## config.mk

```make
export PLATFORM = asap7
export DESIGN_NAME = load_writeback_unit
export DESIGN_NICKNAME = d
export VERILOG_FILES = /design/src/rtl/load_writeback_unit_pkg.sv /design/src/rtl/load_writeback_unit_extract.sv /design/src/rtl/load_writeback_unit.sv
export SDC_FILE = /design/constraint.sdc
export NUM_CORES = 1
export LEC_CHECK = 0
export BUFFER_PORTS_ARGS = -buffer_cell BUFx4_ASAP7_75t_R
export CAP_MARGIN = 20
export CORE_UTILIZATION = 25
export CORNER = BC
export CTS_BUF_LIST = BUFx16f_ASAP7_75t_R
export DETAILED_ROUTE_END_ITERATION = 6
export HOLD_SLACK_MARGIN = 12.0
export PLACE_DENSITY_LB_ADDON = 0.08
export RECOVER_POWER = 25
export REMOVE_ABC_BUFFERS = 1
export SYNTH_ARGS = -nofsm -noshare
export SYNTH_HDL_FRONTEND = slang
export SYNTH_SLANG_ARGS = --single-unit
```

## constraint.sdc

```tcl
# times in ps, capacitances in fF
create_clock -name clk -period 192 [get_ports clk]
set_input_delay 0 -clock clk [delete_from_list [all_inputs] [get_ports clk]]
set_output_delay 0 -clock clk [all_outputs]
set_load 2 [all_outputs]
```

## src/rtl/load_writeback_unit_pkg.sv

```systemverilog
// Shared definitions for the load/writeback path: RV32I load encodings and FSM states.
package load_writeback_unit_pkg;

  localparam logic [2:0] F3_LB  = 3'b000;
  localparam logic [2:0] F3_LH  = 3'b001;
  localparam logic [2:0] F3_LW  = 3'b010;
  localparam logic [2:0] F3_LBU = 3'b100;
  localparam logic [2:0] F3_LHU = 3'b101;

  typedef enum logic [1:0] {
    IDLE = 2'b00,
    REQ  = 2'b01,
    WAIT = 2'b10,
    WB   = 2'b11
  } state_t;

  // True for encodings that are not loads, or loads whose address breaks natural alignment.
  function automatic logic load_is_bad(input logic [2:0] funct3, input logic [1:0] addr_lo);
    case (funct3)
      F3_LB, F3_LBU: load_is_bad = 1'b0;
      F3_LH, F3_LHU: load_is_bad = addr_lo[0];
      F3_LW:         load_is_bad = (addr_lo != 2'b00);
      default:       load_is_bad = 1'b1;
    endcase
  endfunction

endpackage

```

## src/rtl/load_writeback_unit_extract.sv

```systemverilog
// Byte/half/word lane selection and sign/zero extension of a little-endian memory word.
module load_extract
  import load_writeback_unit_pkg::*;
(
  input  logic [2:0]  funct3,
  input  logic [1:0]  addr_lo,
  input  logic [31:0] word,
  output logic [31:0] data
);

  logic [7:0]  byte_lane;
  logic [15:0] half_lane;

  // NOTE: every output of a combinational block gets a default first so no latch is inferred.
  always_comb begin
    byte_lane = word[8*addr_lo +: 8];
    half_lane = addr_lo[1] ? word[31:16] : word[15:0];
    data      = word;
    case (funct3)
      F3_LB:   data = {{24{byte_lane[7]}}, byte_lane};
      F3_LBU:  data = {24'h0, byte_lane};
      F3_LH:   data = {{16{half_lane[15]}}, half_lane};
      F3_LHU:  data = {16'h0, half_lane};
      default: data = word;
    endcase
  end

endmodule

```

## src/rtl/load_writeback_unit.sv

```systemverilog
// Multi-cycle load path: memory req/ready handshake, timeout, and a one-cycle register file write.
module load_writeback_unit
  import load_writeback_unit_pkg::*;
#(
  parameter int TIMEOUT = 16
) (
  input  logic        clk,
  input  logic        rst,
  input  logic        ld_valid,
  input  logic [2:0]  ld_funct3,
  input  logic [31:0] ld_addr,
  input  logic [4:0]  ld_rd,
  output logic        mem_req,
  output logic [31:0] mem_addr,
  input  logic        mem_ready,
  input  logic [31:0] mem_rdata,
  output logic        rf_we,
  output logic [4:0]  rf_waddr,
  output logic [31:0] rf_wdata,
  output logic        stall,
  output logic        fault
);

  localparam logic [7:0] TIMEOUT_LAST = 8'(TIMEOUT - 1);

  state_t      state, state_next;
  logic [2:0]  funct3_q;
  logic [31:0] addr_q;
  logic [4:0]  rd_q;
  logic [31:0] rdata_q;
  logic [7:0]  wait_count;
  logic        reject_q;
  logic        bad;
  logic        accept;
  logic        timeout;
  logic        in_mem;
  logic [31:0] extracted;

  assign bad     = load_is_bad(ld_funct3, ld_addr[1:0]);
  assign accept  = (state == IDLE) && ld_valid && !bad;
  assign in_mem  = (state == REQ) || (state == WAIT);
  // Ready in the final WAIT cycle takes priority over the timeout.
  assign timeout = (state == WAIT) && !mem_ready && (wait_count == TIMEOUT_LAST);

  always_comb begin
    state_next = state;
    case (state)
      IDLE:    if (accept) state_next = REQ;
      REQ:     state_next = mem_ready ? WB : WAIT;
      WAIT:    if (mem_ready) state_next = WB;
               else if (timeout) state_next = IDLE;
      WB:      state_next = IDLE;
      default: state_next = IDLE;
    endcase
  end

  // NOTE: sequential state uses non-blocking assignments so every register samples pre-edge values.
  always_ff @(posedge clk or posedge rst) begin
    if (rst) begin
      state      <= IDLE;
      funct3_q   <= '0;
      addr_q     <= '0;
      rd_q       <= '0;
      rdata_q    <= '0;
      wait_count <= '0;
      reject_q   <= 1'b0;
    end else begin
      state    <= state_next;
      reject_q <= (state == IDLE) && ld_valid && bad;
      if (accept) begin
        funct3_q <= ld_funct3;
        addr_q   <= ld_addr;
        rd_q     <= ld_rd;
      end
      if (in_mem && mem_ready) rdata_q <= mem_rdata;
      if (state == REQ)       wait_count <= '0;
      else if (state == WAIT) wait_count <= wait_count + 8'd1;
    end
  end

  load_extract u_extract (
    .funct3  (funct3_q),
    .addr_lo (addr_q[1:0]),
    .word    (rdata_q),
    .data    (extracted)
  );

  assign mem_req  = in_mem;
  assign mem_addr = in_mem ? {addr_q[31:2], 2'b00} : 32'h0;
  assign stall    = in_mem || accept;
  assign fault    = reject_q || timeout;
  assign rf_we    = (state == WB) && (rd_q != 5'd0);
  assign rf_waddr = (state == WB) ? rd_q : 5'd0;
  assign rf_wdata = (state == WB) ? extracted : 32'h0;

endmodule
```

Word-level counts from Yosys, hierarchy flattened. Cells that the tools add are included.

Reductions and logical operators: 21. Shift operators: 1. Muxes and demuxes: 13. Equality and inequality tests: 13. Add/subtract/negate cells: 1.

Operators with widths (count): case mux 32 bit (4 select lines) (1); two-way mux 32 bit (2); variable part select 32 x 6 -> 8 bit (1); two-way mux 16 bit (1); two-way mux 8 bit (2); == test 3 bit, second input constant (4); adder 8 x 1 -> 8 bit, second input constant (1); == test 8 x 4 -> 1 bit, second input constant (1); case mux 2 bit (4 select lines) (1); logical AND 1 bit (7); == test 3 x 1 -> 1 bit, second input constant (2); zero test 3 bit (2); two-way mux 2 bit (3); two-way mux 5 bit (1); nonzero test 5 bit (1); == test 2 bit, second input constant (2); nonzero test 2 bit (2); OR reduction 2 bit (2); == test 3 x 2 -> 1 bit, second input constant (1); logical OR 1 bit (3); != test 3 bit, second input constant (1); case mux 1 bit (3 select lines) (1); == test 2 x 1 -> 1 bit, second input constant (1); zero test 1 bit (2); other kinds (4) (4).

Word-level logic and storage cells: 56. Input bits: 76. Output and inout bits: 73. Flip-flop bits (word level): 83.

Longest topological paths before layout. Gate-level depths: netlist of the first run.

Word-level depth: 7. Mapped depth: 8. Mapped depth without buffers: 7.

By module. From an unflattened synthesis of the first run, not the netlist that was laid out.

Cell total of the unflattened synthesis: 515. Area, all modules: 71.048 µm².

Modules (own cells, without submodules): load_writeback_unit (area an instance 60.594 µm², instances 1, seq. area each 31.464 µm², cells each 425); load_extract (area an instance 10.454 µm², instances 1, seq. area each 0.000 µm², cells each 90).

Worst setup path before layout of the first run. OpenSTA, ideal clock, no wires.

Kind: register to register. Start point: register state[0]. End point: register rdata_q[7]. Setup slack: 1.5 ps. Arrival: 175.9 ps. Stages on the path, launching flop included: 9. Setup time: 14.6 ps. Data required time: 177.4 ps. Clock period less this slack: 190.5 ps. Buffers on the path: 2. Cells stage by stage: DFFASRHQNx1 INVx2 NAND2x1 AND2x4 INVx4 NAND2x2 BUFx6f BUFx6f OA21x2.

Cells in the longest elaborated chain, start to end: 3. Elaborated cells on any way between the ends: 4. Those cells by class: eq/ne (2); reduce/logical (2).

RTL lines: from (decl) (RTL line load_writeback_unit.sv:26) `state_t state, state_next;`; from (signal assigned) (RTL line load_writeback_unit.sv:68) `state <= state_next;`; == test 2 x 1 -> 1 bit or == test 2 bit (tied branches) (RTL line load_writeback_unit.sv:41) `assign in_mem = (state == REQ) || (state == WAIT);`; logical OR 1 bit * (RTL line load_writeback_unit.sv:41); named net mem_req (RTL line load_writeback_unit.sv:13) `output logic mem_req,`; logical AND 1 bit * (RTL line load_writeback_unit.sv:75) `if (in_mem && mem_ready) rdata_q <= mem_rdata;`; to (signal assigned) (RTL line load_writeback_unit.sv:75); to (decl) (RTL line load_writeback_unit.sv:30) `logic [31:0] rdata_q;`.

The timed path passes the listed nets; every way through them passes the cells marked *. A chain may end at the register's enable or synchronous reset.

Worst setup path after layout of the first run.
Start point: register addr_q[1]. End point: output rf_wdata[11].

Cells in the longest elaborated chain, start to end: 3. Elaborated cells on any way between the ends: 4. Those cells by class: shift (1); mux (3).

RTL lines: from (decl) (RTL line load_writeback_unit.sv:28) `logic [31:0] addr_q;`; from (signal assigned) (RTL line load_writeback_unit.sv:72) `addr_q <= ld_addr;`; variable part select 32 x 6 -> 8 bit or two-way mux 16 bit (tied branches) (RTL line load_writeback_unit_extract.sv:16, load_writeback_unit_extract.sv:17); case mux 32 bit (4 select lines) * (RTL line load_writeback_unit_extract.sv:19) `case (funct3)`; two-way mux 32 bit * (RTL line load_writeback_unit.sv:94) `assign rf_wdata = (state == WB) ? extracted : 32'h0;`; to (decl) (RTL line load_writeback_unit.sv:19) `output logic [31:0] rf_wdata,`.

Every way passes the cells marked *; elsewhere a longest branch is shown, timed or not.

==> run metrics, run 1 <==
worst hold-check path type=input pin to flop; P_leak=79.4 nW; total design power=5.92 mW; CP startpoint=addr_q[1]; routability cong.=0.538; WL per Instance=1.87 µm; Filler Cell Count=1451; register area share after synthesis=0.456; Starting Density=0.253; reg2reg end=rdata_q[13]; CP max stage cell=DFFASRHQNx1; R2R depth=11; Top cell by count, worst path=AOI21x1; Yosys warnings=1; CP Depth=8; Area Growth Syn to Fin=81.4%; Peak VDD IR=14.0 mV; clock slew at reported path FFs=12 ps; io pins=149; cells after synthesis=488; syn avg cell area=0.141 µm²; Detail Route Antenna Nets=0; TritonCTS clock tree=done; CP Launch Type=flop; failing checks=setup timing; total congestion overflow=0; Async SR Flop Fraction=1.00; PD cells=47300 nW/µm²; Iter 0 DRT Violations=108; Hold Fails Final Rpt=0; final worst slack=-18.8 ps; reg-to-reg slack, setup=-16 ps; Total Nets Final=1095; cts bufs inserted=9; crit path max fanout=8; worst-margin pin slew=128 ps; die width=18.6 µm; FF+latch area=31.5 µm²; Period minus WS final=211 ps; Cell Area, Placed=92.1 µm²; RSZ-0062 raised after global routing=yes; clk_skew=5.90 ps; setup violators final=96; Seq cells post-synth=83; share of cells above drive strength 1=0.653; Post-synth top flop=DFFASRHQNx1; die height=18.6 µm; via count=6669; post-route clock period utilization=1.10; CP Class=flop to output pin; Top Family by Delay on Critical Path=buffers and inverters; row count=61; via/cell ratio=5.82; Yosys cell types=31; WL final=2.14 mm; CTS root buffer=BUFx16f; DIE AREA=347 µm²; Cell Chain, Critical Path=BUFx6f, AND2x4, AOI21x1, BUFx3, AOI21x1, BUFx6f, AOI21x1, BUFx4f; FMAX=4740 MHz; Rel. slew slack=0.600; First-pass DRT Iterations=3; count of final max-slew check failures=0; Buf+Inv Stages, Crit Path=4; CP peak stage delay=54 ps; CP endpoint=rf_wdata[11]; max_cap viols=0; Setup crit end kind=output pin; reg2reg start=state[0]; Final Core Density=0.459; CTS max path bufs=2; Residual DRC=0; Arrival @ worst endpoint=211 ps; Final Cell Area=125 µm²; Worst EP required=192 ps; hpwl dp=1.44 mm; CTS sink count=83; Netlist Area Pre-Place=69.0 µm²; outcome=finished with violations; multi-input logic area=36.4 µm²; H-tree depth=3; Port Buffers=146; vias in the first global route=6254; first-pass GRT wire length=3.17 mm; Core ar.=273 µm²; Skew-Pair Late Insertion Delay=41 ps; pin count of the biggest net entering global routing=38; All-Layer GR Usage=0.0721; n_diodes=0
[worst min path at each step]
stage / startpoint / end / slack, ps / depth (start not counted)
finish: ld_addr[6] / addr_q[6] / 15 / 5
floorplan: mem_rdata[0] / rdata_q[0] / 5 / 1
CTS: ld_addr[14] / addr_q[14] / 3 / 4
global route: mem_rdata[2] / rdata_q[2] / 12 / 5
detailed placement: ld_addr[17] / addr_q[17] / 22 / 2
global placement: ld_addr[17] / addr_q[17] / 22 / 2
[tightest hold or removal path: cells and delay by family]
family                 cells  cell delay (ps)
AOI/OAI and AO/OA          1               15
buffers and inverters      4               52
[final cells by class]
type | instances | share of cell area
inverters | 27 | 0.0101
flip-flops and latches | 83 | 0.251
well taps | 122 | 0.0284
multi-input cells | 341 | 0.291
clock inverters | 6 | 0.00326
tie cells | 85 | 0.0297
clock buffers | 9 | 0.0231
repair buffers | 472 | 0.363
[where the power goes]
group	total [mW]	internal (mW)	switching [mW]	leakage (nW)
Clock	0.728	0.438	0.290	3.20
Combinational	3.72	2.18	1.54	66.2
Sequential	1.47	1.10	0.375	10.1
Total	5.92	3.72	2.20	79.4
[cells by family after synthesis]
family                    after synthesis  share of synthesized area
xor gates and xnor gates                1                    0.00232
and+or+nand+nor                       178                      0.232
AOI/OAI and AO/OA                     160                      0.245
buffers and inverters                  64                     0.0634
other                                   2                    0.00127
DFF                                    83                      0.456
[metal layers]
metal,track usage,vias to the layer above,wire [µm]
M4,0.0277,66,157
M7,0,-,0
M2,0.157,3686,849
M3,0.149,296,1070
M5,0.0197,0,61
M1,-,2621,-
M6,0,0,0
[metrics by stage]
step                      setup WS, ps  hold slack (ps)  std cells  setup TNS (ps)
after global placement            10.4             21.8        840               0
final                            -18.8             14.7       1145           -1007
after detailed placement          7.49             22.0        840               0
after CTS                        -22.6             2.55       1054            -725
after floorplan                   -158             4.88        534          -11210
after global routing             -26.3             12.1       1145           -1766
[Yosys cell counts (2+ instances only)]
cell         count  area share
AND3x1          10       0.013
AND4x1           5      0.0074
AO21x1          22       0.028
AO32x1           9       0.015
AOI21x1         10       0.017
BUFx2           24       0.025
BUFx3            9       0.011
BUFx6f           4      0.0084
DFFASRHQNx1     83        0.46
INVx1           24       0.015
INVx2            2      0.0017
NAND2x1         91        0.12
NOR2x1          56       0.071
OA211x2         11       0.019
OA21x2          98        0.14
OA22x2           8       0.017
OR2x2            2      0.0025
OR3x1            2      0.0025
OR4x1            4      0.0059
OR5x1            3      0.0051
[flip-flops by register name, indices dropped and copies added, names as in the netlist]
signal,cells
addr_q,32
rdata_q,32
wait_count,8
rd_q,5
funct3_q,3
state,2
reject_q,1
[placed cells by master (no fill, tap or decap), types with 2 or more instances in the layout]
cell	count
INVx2	5
OA21x2	99
AOI21x1	10
BUFx3	46
BUFx4	82
BUFx2	246
INVx1	24
NOR2x2	30
BUFx6f	78
AND4x1	5
INVx4	3
AO32x1	9
TIELOx1	2
OA22x2	8
OA211x2	11
NAND2x1	72
NAND2x2	20
NOR2x1	26
OR2x6	2
DFFASRHQNx1	83
TIEHIx1	83
AO21x1	21
BUFx16f	9
OR5x1	3
AND2x4	2
BUFx12f	10
AND3x1	9
BUFx4f	10
OR4x1	4
[what timing repair did]
action	CTS	global route
gates cloned	4	5
hold endpoints to repair	95	59
pin swaps	42	27
resized for setup	182	50
setup buffers	19	18
setup endpoints to repair	70	125
hold buffers	176	68
No activity file was read; power rests on OpenSTA's default activity.
==> run 2, diff against run 1 <==
--- a/config.mk
+++ b/config.mk
@@ -7,6 +7,7 @@
 export LEC_CHECK = 0
 export BUFFER_PORTS_ARGS = -buffer_cell BUFx4_ASAP7_75t_R
 export CAP_MARGIN = 20
+export CORE_MARGIN = 1.5
 export CORE_UTILIZATION = 25
 export CORNER = BC
 export CTS_BUF_LIST = BUFx16f_ASAP7_75t_R
==> run 2 against run 1 <==
Final area shrank 1.8%. Largest cell class unchanged. Worst setup slack improved by 1.3 ps. Combinational power down 2%. Register-to-register slack improved by 5 ps. The run still ends with setup timing unresolved. Utilization shrank 0.83 points. Sequential power hardly changed. Clock power up 1%.
==> run metrics, run 2 (synthesis gave the netlist of run 1 again) <==
Detail Route Antenna Nets=0 (unchanged); DIE AREA=385 µm² (+11%); Port Buffers=146 (unchanged); hpwl dp=1.48 mm (+3.1%); TritonCTS clock tree=done; via count=6563 (-1.6%); Worst EP required=192 ps (about the same); final worst slack=-17.4 ps (+1.35 ps); clk_skew=2.74 ps (-3.16 ps); most frequent cells in the layout=BUFx2 (225), OA21x2 (99), BUFx6f (85); Total Nets Final=1061 (-3.1%); row count=61 (unchanged); Period minus WS final=209 ps (-1.35 ps); Setup crit end kind=output pin; Clock power frac=0.126 (+0.003); All-Layer GR Usage=0.0680 (-0.00407); pin count of the biggest net entering global routing=31 (-18%); failing checks=setup timing; post-route clock period utilization=1.09 (-0.00701); n_diodes=0 (unchanged); CP Launch Type=flop; max_cap viols=0 (unchanged); Final Cell Area=123 µm² (-1.8%); DP Worst Slack=6.61 ps (-0.882 ps); die width=19.6 µm (+5.4%); FMAX=4780 MHz (+0.64%); P_sw=2.22 mW (+0.95%); vias in the first global route=6299 (+0.72%); WL per Instance=2.04 µm (+9.1%); clock slew at reported path FFs=10 ps (-2 ps); Top cell by count, worst path=BUFx6f; routability cong.=0.528 (-1.9%); Largest regs=addr_q x32, rdata_q x32, wait_count x8; count of final max-slew check failures=0 (unchanged); CTS root buffer=BUFx16f; First-pass DRT Iterations=4 (+1); CTS max path bufs=2 (unchanged); worst-margin pin slew=202 ps (+74.3 ps); Starting Density=0.253 (unchanged); Arrival @ worst endpoint=209 ps (about the same); first-pass GRT wire length=3.34 mm (+5.2%); crit path max fanout=8 (unchanged); total congestion overflow=0 (unchanged); Area Growth Syn to Fin=78.1%; Peak VDD IR=13.5 mV (-3.7%); Hold Slack=13.7 ps (-0.977 ps); WL final=2.26 mm (+5.9%); cts bufs inserted=9 (unchanged); Sequential Power Share=0.252 (+0.003); Residual DRC=0 (unchanged); via/cell ratio=5.91 (+1.4%); hold depth=4 (-1); CP Class=flop to output pin; io pins=149 (unchanged); Sum Neg Setup Slack=-642 ps (+364 ps); Hold Fails Final Rpt=0 (unchanged); share of cells above drive strength 1=0.644 (-0.00890); Cell Chain, Critical Path=BUFx3, OA211x2, AO21x2, BUFx6f, OA21x2, BUFx6f; PD cells=47700 nW/µm² (+0.87%); worst hold-check path type=input pin to flop; RSZ-0062 raised after global routing=yes; Logic pwr share=0.622 (-0.006); Cell Area, Placed=91.6 µm² (-0.54%); H-tree depth=3 (unchanged); Power Internal=3.64 mW (-2.1%); Sw Share=0.379 (+0.00717); die height=19.6 µm (+5.4%); outcome=finished with violations; P_leak=78.0 nW (-1.7%); CP peak stage delay=55 ps (about the same); commonest non-fill, non-tap cell in the layout=BUFx2; Filler Cell Count=1417 (-2.3%); Rel. slew slack=0.367 (-0.232); setup violators final=87 (-9.4%); Skew-Pair Late Insertion Delay=38 ps (-3 ps); Core ar.=273 µm² (unchanged); Iter 0 DRT Violations=64 (-41%); CTS sink count=83 (unchanged); CP max stage cell=DFFASRHQNx1; R2R depth=9 (-2)
-- run 2: routing by layer --
layer / vias to the layer above / wire [µm] / global-route usage
M1: 2554 / - / -
M5: 0 / 72 / 0.0190
M2: 3654 / 906 / 0.151
M6: 0 / 0 / 0
M4: 74 / 192 / 0.0291
M7: - / 0 / 0
M3: 281 / 1090 / 0.133
-- run 2: path summary, 6_finish.rpt --
kind / endpoint / from / slack (ps)
max: rf_wdata[31] / addr_q[1] / -17
min: rdata_q[23] / mem_ready / 14
max reg2reg: rdata_q[24] / state[1] / -11
min reg2reg: wait_count[7] / wait_count[7] / 46
max in group asynchronous: rdata_q[19] / rst / 68
min in group asynchronous: addr_q[16] / rst / 41
-- run 2: repair_timing --
item,4_1_cts,5_1_grt
setup buffers,21,2
pin swaps,35,26
endpoints found under the setup margin,71,135
gates cloned,9,10
hold buffers,176,47
endpoints found under the hold margin,101,47
resized for setup,150,92
-- run 2: through the flow --
stage / power [mW] / instances / util
6_report: 5.86 / 1111 / 0.450
5_1_grt: 6.08 / 1111 / 0.450
4_1_cts: 5.54 / 1054 / 0.421
3_5_place_dp: 4.06 / 833 / 0.336
3_3_place_gp: 4.06 / 833 / 0.336
2_1_floorplan: 3.15 / 534 / -
-- run 2: power by group through the flow --
stage          clock network, mW  logic [mW]  registers (mW)
2_1_floorplan                  0        1.69            1.46
5_1_grt                    0.767        3.81            1.50
6_report                   0.736        3.65            1.48
3_5_place_dp                   0        2.63            1.43
3_3_place_gp                   0        2.63            1.43
4_1_cts                    0.744        3.36            1.44
-- run 2: critical path: cells and delay by family (launching register included) --
kind / cells / cell delay, ps
AOI/OAI and AO/OA: 3 / 65
DFF: 1 / 55
buffers and inverters: 3 / 51
-- run 2: cell type report --
cell class              instances  area [µm²]  area share
multi-input cells             342        36.6       0.298
repair buffers                437        43.0       0.349
clock buffers                   9        2.89      0.0235
tie cells                      85        3.72      0.0302
flip-flops and latches         83        31.5       0.256
clock inverters                 6       0.423     0.00344
well taps                     122        3.56      0.0289
inverters                      27        1.30      0.0106
==> run 3, diff against run 2 <==
--- a/config.mk
+++ b/config.mk
@@ -13,7 +13,7 @@
 export CTS_BUF_LIST = BUFx16f_ASAP7_75t_R
 export DETAILED_ROUTE_END_ITERATION = 6
 export HOLD_SLACK_MARGIN = 12.0
-export PLACE_DENSITY_LB_ADDON = 0.08
+export PLACE_DENSITY = 0.45
 export RECOVER_POWER = 25
 export REMOVE_ABC_BUFFERS = 1
 export SYNTH_ARGS = -nofsm -noshare
==> run 3 against run 2 <==
The flow still finishes with violations (setup timing). Final area rose by 2.0%. Critical path depth rose by 3. Final cell count rose by 1.9%. Combinational power rose by 4%. Sequential power barely moved. Critical endpoint is now rdata_q[31]. Largest cell class unchanged. Largest power group unchanged.
==> run metrics, run 3 (synthesis gave the netlist of run 1 again) <==
Filler Cell Count=1347 (-4.9%); Arrival @ worst endpoint=230 ps (+21 ps); PD cells=47800 nW/µm² (+0.28%); vias in the first global route=6079 (-3.5%); first-pass GRT wire length=3.25 mm (-2.7%); CTS sink count=83 (unchanged); outcome=finished with violations; total congestion overflow=0 (unchanged); WL final=2.22 mm (-1.9%); share of cells above drive strength 1=0.653 (+0.00938); Power Internal=3.74 mW (+2.8%); CP Launch Type=flop; Detail Route Antenna Nets=0 (unchanged); All-Layer GR Usage=0.0662 (-0.00182); die width=19.6 µm (unchanged); FF+latch area=31.5 µm² (unchanged); M4 wire length=205 µm (+6.8%); CP Class=flop to flop; Total Nets Final=1082 (+2.0%); routability cong.=0.542 (+2.6%); failing checks=setup timing; Residual DRC=0 (unchanged); Inst Count DP=834 (+0.12%); Skew-Pair Late Insertion Delay=38 ps (about the same); total design power=6.00 mW (+2.3%); FMAX=4830 MHz (+1.1%); Largest regs=addr_q x32, rdata_q x32, wait_count x8; commonest non-fill, non-tap cell in the layout=BUFx2; Sequential Power Share=0.246 (-0.006); P_sw=2.25 mW (+1.3%); Port Buffers=146 (unchanged); Cell Chain, Critical Path=INVx2, NAND2x2, AND2x4, BUFx6f, INVx6, NAND2x2, BUFx6f, NAND2x1, OA21x2; Core ar.=273 µm² (unchanged); Starting Density=0.253 (unchanged); Iter 0 DRT Violations=143 (+120%); Sum Neg Setup Slack=-609 ps (+33.6 ps); clock slew at reported path FFs=12 ps (+2 ps); worst hold-check path type=input pin to flop; most frequent cells in the layout=BUFx2 (227), OA21x2 (99), DFFASRHQNx1 (83), TIEHIx1 (83), BUFx6f (82); Peak VDD IR=14.8 mV (+9.9%); crit path max fanout=8 (unchanged); via/cell ratio=5.90 (-0.18%); setup violators final=87 (unchanged); final std cells w/o fill=1132 (+1.9%); Period minus WS final=207 ps (-2.24 ps); First-pass DRT Iterations=4 (unchanged); routed length on M3=1.07 mm (-1.9%); hpwl dp=1.50 mm (+1.3%); row count=61 (unchanged); count of final max-slew check failures=0 (unchanged); Area Growth Syn to Fin=81.6%; io pins=149 (unchanged); Rel. slew slack=0.538 (+0.171); multi-input logic area=36.6 µm² (about the same); P_leak=80.2 nW (+2.8%); DIE AREA=385 µm² (unchanged); Sw Share=0.376 (-0.00349); worst-margin pin slew=148 ps (-54.6 ps); Logic pwr share=0.631 (+0.009); cts bufs inserted=9 (unchanged); Setup crit end kind=flop; CP max stage cell=DFFASRHQNx1; Worst EP required=215 ps (+23 ps); CP peak stage delay=54 ps (about the same); RSZ-0062 raised after global routing=yes; n_diodes=0 (unchanged); Final Core Density=0.459 (+0.00892); final worst slack=-15.2 ps (+2.24 ps); CTS max path bufs=2 (unchanged); Hold Fails Final Rpt=0 (unchanged); Clock power frac=0.123 (-0.003); pin count of the biggest net entering global routing=31 (unchanged); H-tree depth=3 (unchanged); CTS root buffer=BUFx16f; M2 WL=892 µm (-1.5%); via count=6675 (+1.7%); clk_skew=2.52 ps (-0.213 ps); max_cap viols=0 (unchanged); DP Worst Slack=8.67 ps (+2.06 ps); TritonCTS clock tree=done; die height=19.6 µm (unchanged); post-route clock period utilization=1.08 (-0.0116); WL per Instance=1.96 µm (-3.7%)
run 3: path summary, 6_finish.rpt:
path                          startpoint       endpoint  slack, ps  depth (start not counted)
setup / recovery                state[1]    rdata_q[31]        -15                          9
hold / removal               ld_addr[17]     addr_q[17]         15                          5
setup reg to reg                state[1]    rdata_q[31]        -15                          9
hold reg to reg            wait_count[7]  wait_count[7]         46                          1
max in group asynchronous            rst     rdata_q[4]         86                          6
min in group asynchronous            rst      addr_q[3]         38                          5
run 3: routing by layer:
| layer | vias to the layer above | share of wire | track usage |
|---|---|---|---|
| M2 | 3722 | 0.40 | 0.148 |
| M5 | 0 | 0.023 | 0.0128 |
| M6 | 0 | 0 | 0 |
| M7 | - | 0 | 0 |
| M3 | 307 | 0.48 | 0.130 |
| M4 | 51 | 0.092 | 0.0327 |
| M1 | 2595 | - | - |
run 3: through the flow:
stage	cell area, µm²	hold WS, ps
global placement	91.8	21.8
global route	125	14.0
finish	125	15.5
detailed placement	91.8	21.9
floorplan	69.5	4.88
CTS	118	2.26
run 3: timing repair:
| item | CTS | global route |
|---|---|---|
| gates cloned | 6 | 13 |
| setup buffers | 26 | 21 |
| hold buffers | 177 | 48 |
| setup endpoints to repair | 70 | 140 |
| pin swaps | 12 | 26 |
| endpoints found under the hold margin | 97 | 48 |
| gates resized for setup | 181 | 68 |
run 3: critical path: cells and delay by family (launching register included):
family / cells / cell delay (ps)
DFF: 1 / 54
AOI/OAI and AO/OA: 1 / 17
and+or+nand+nor: 4 / 53
buffers and inverters: 4 / 61
run 3: area by class of cell:
cell class	instances	area share
clock inverters	6	0.00395
inverters	27	0.0109
repair buffers	459	0.361
tie cells	85	0.0297
clock buffers	9	0.0230
multi-input cells	341	0.292
well taps	122	0.0284
flip-flops and latches	83	0.251
run 3: power by group through the flow:
stage	clock (mW)	sequential (mW)	combinational [mW]
floorplan	0	1.46	1.69
global placement	0	1.44	2.64
detailed placement	0	1.44	2.65
CTS	0.750	1.46	3.52
global route	0.770	1.50	3.93
finish	0.740	1.48	3.78
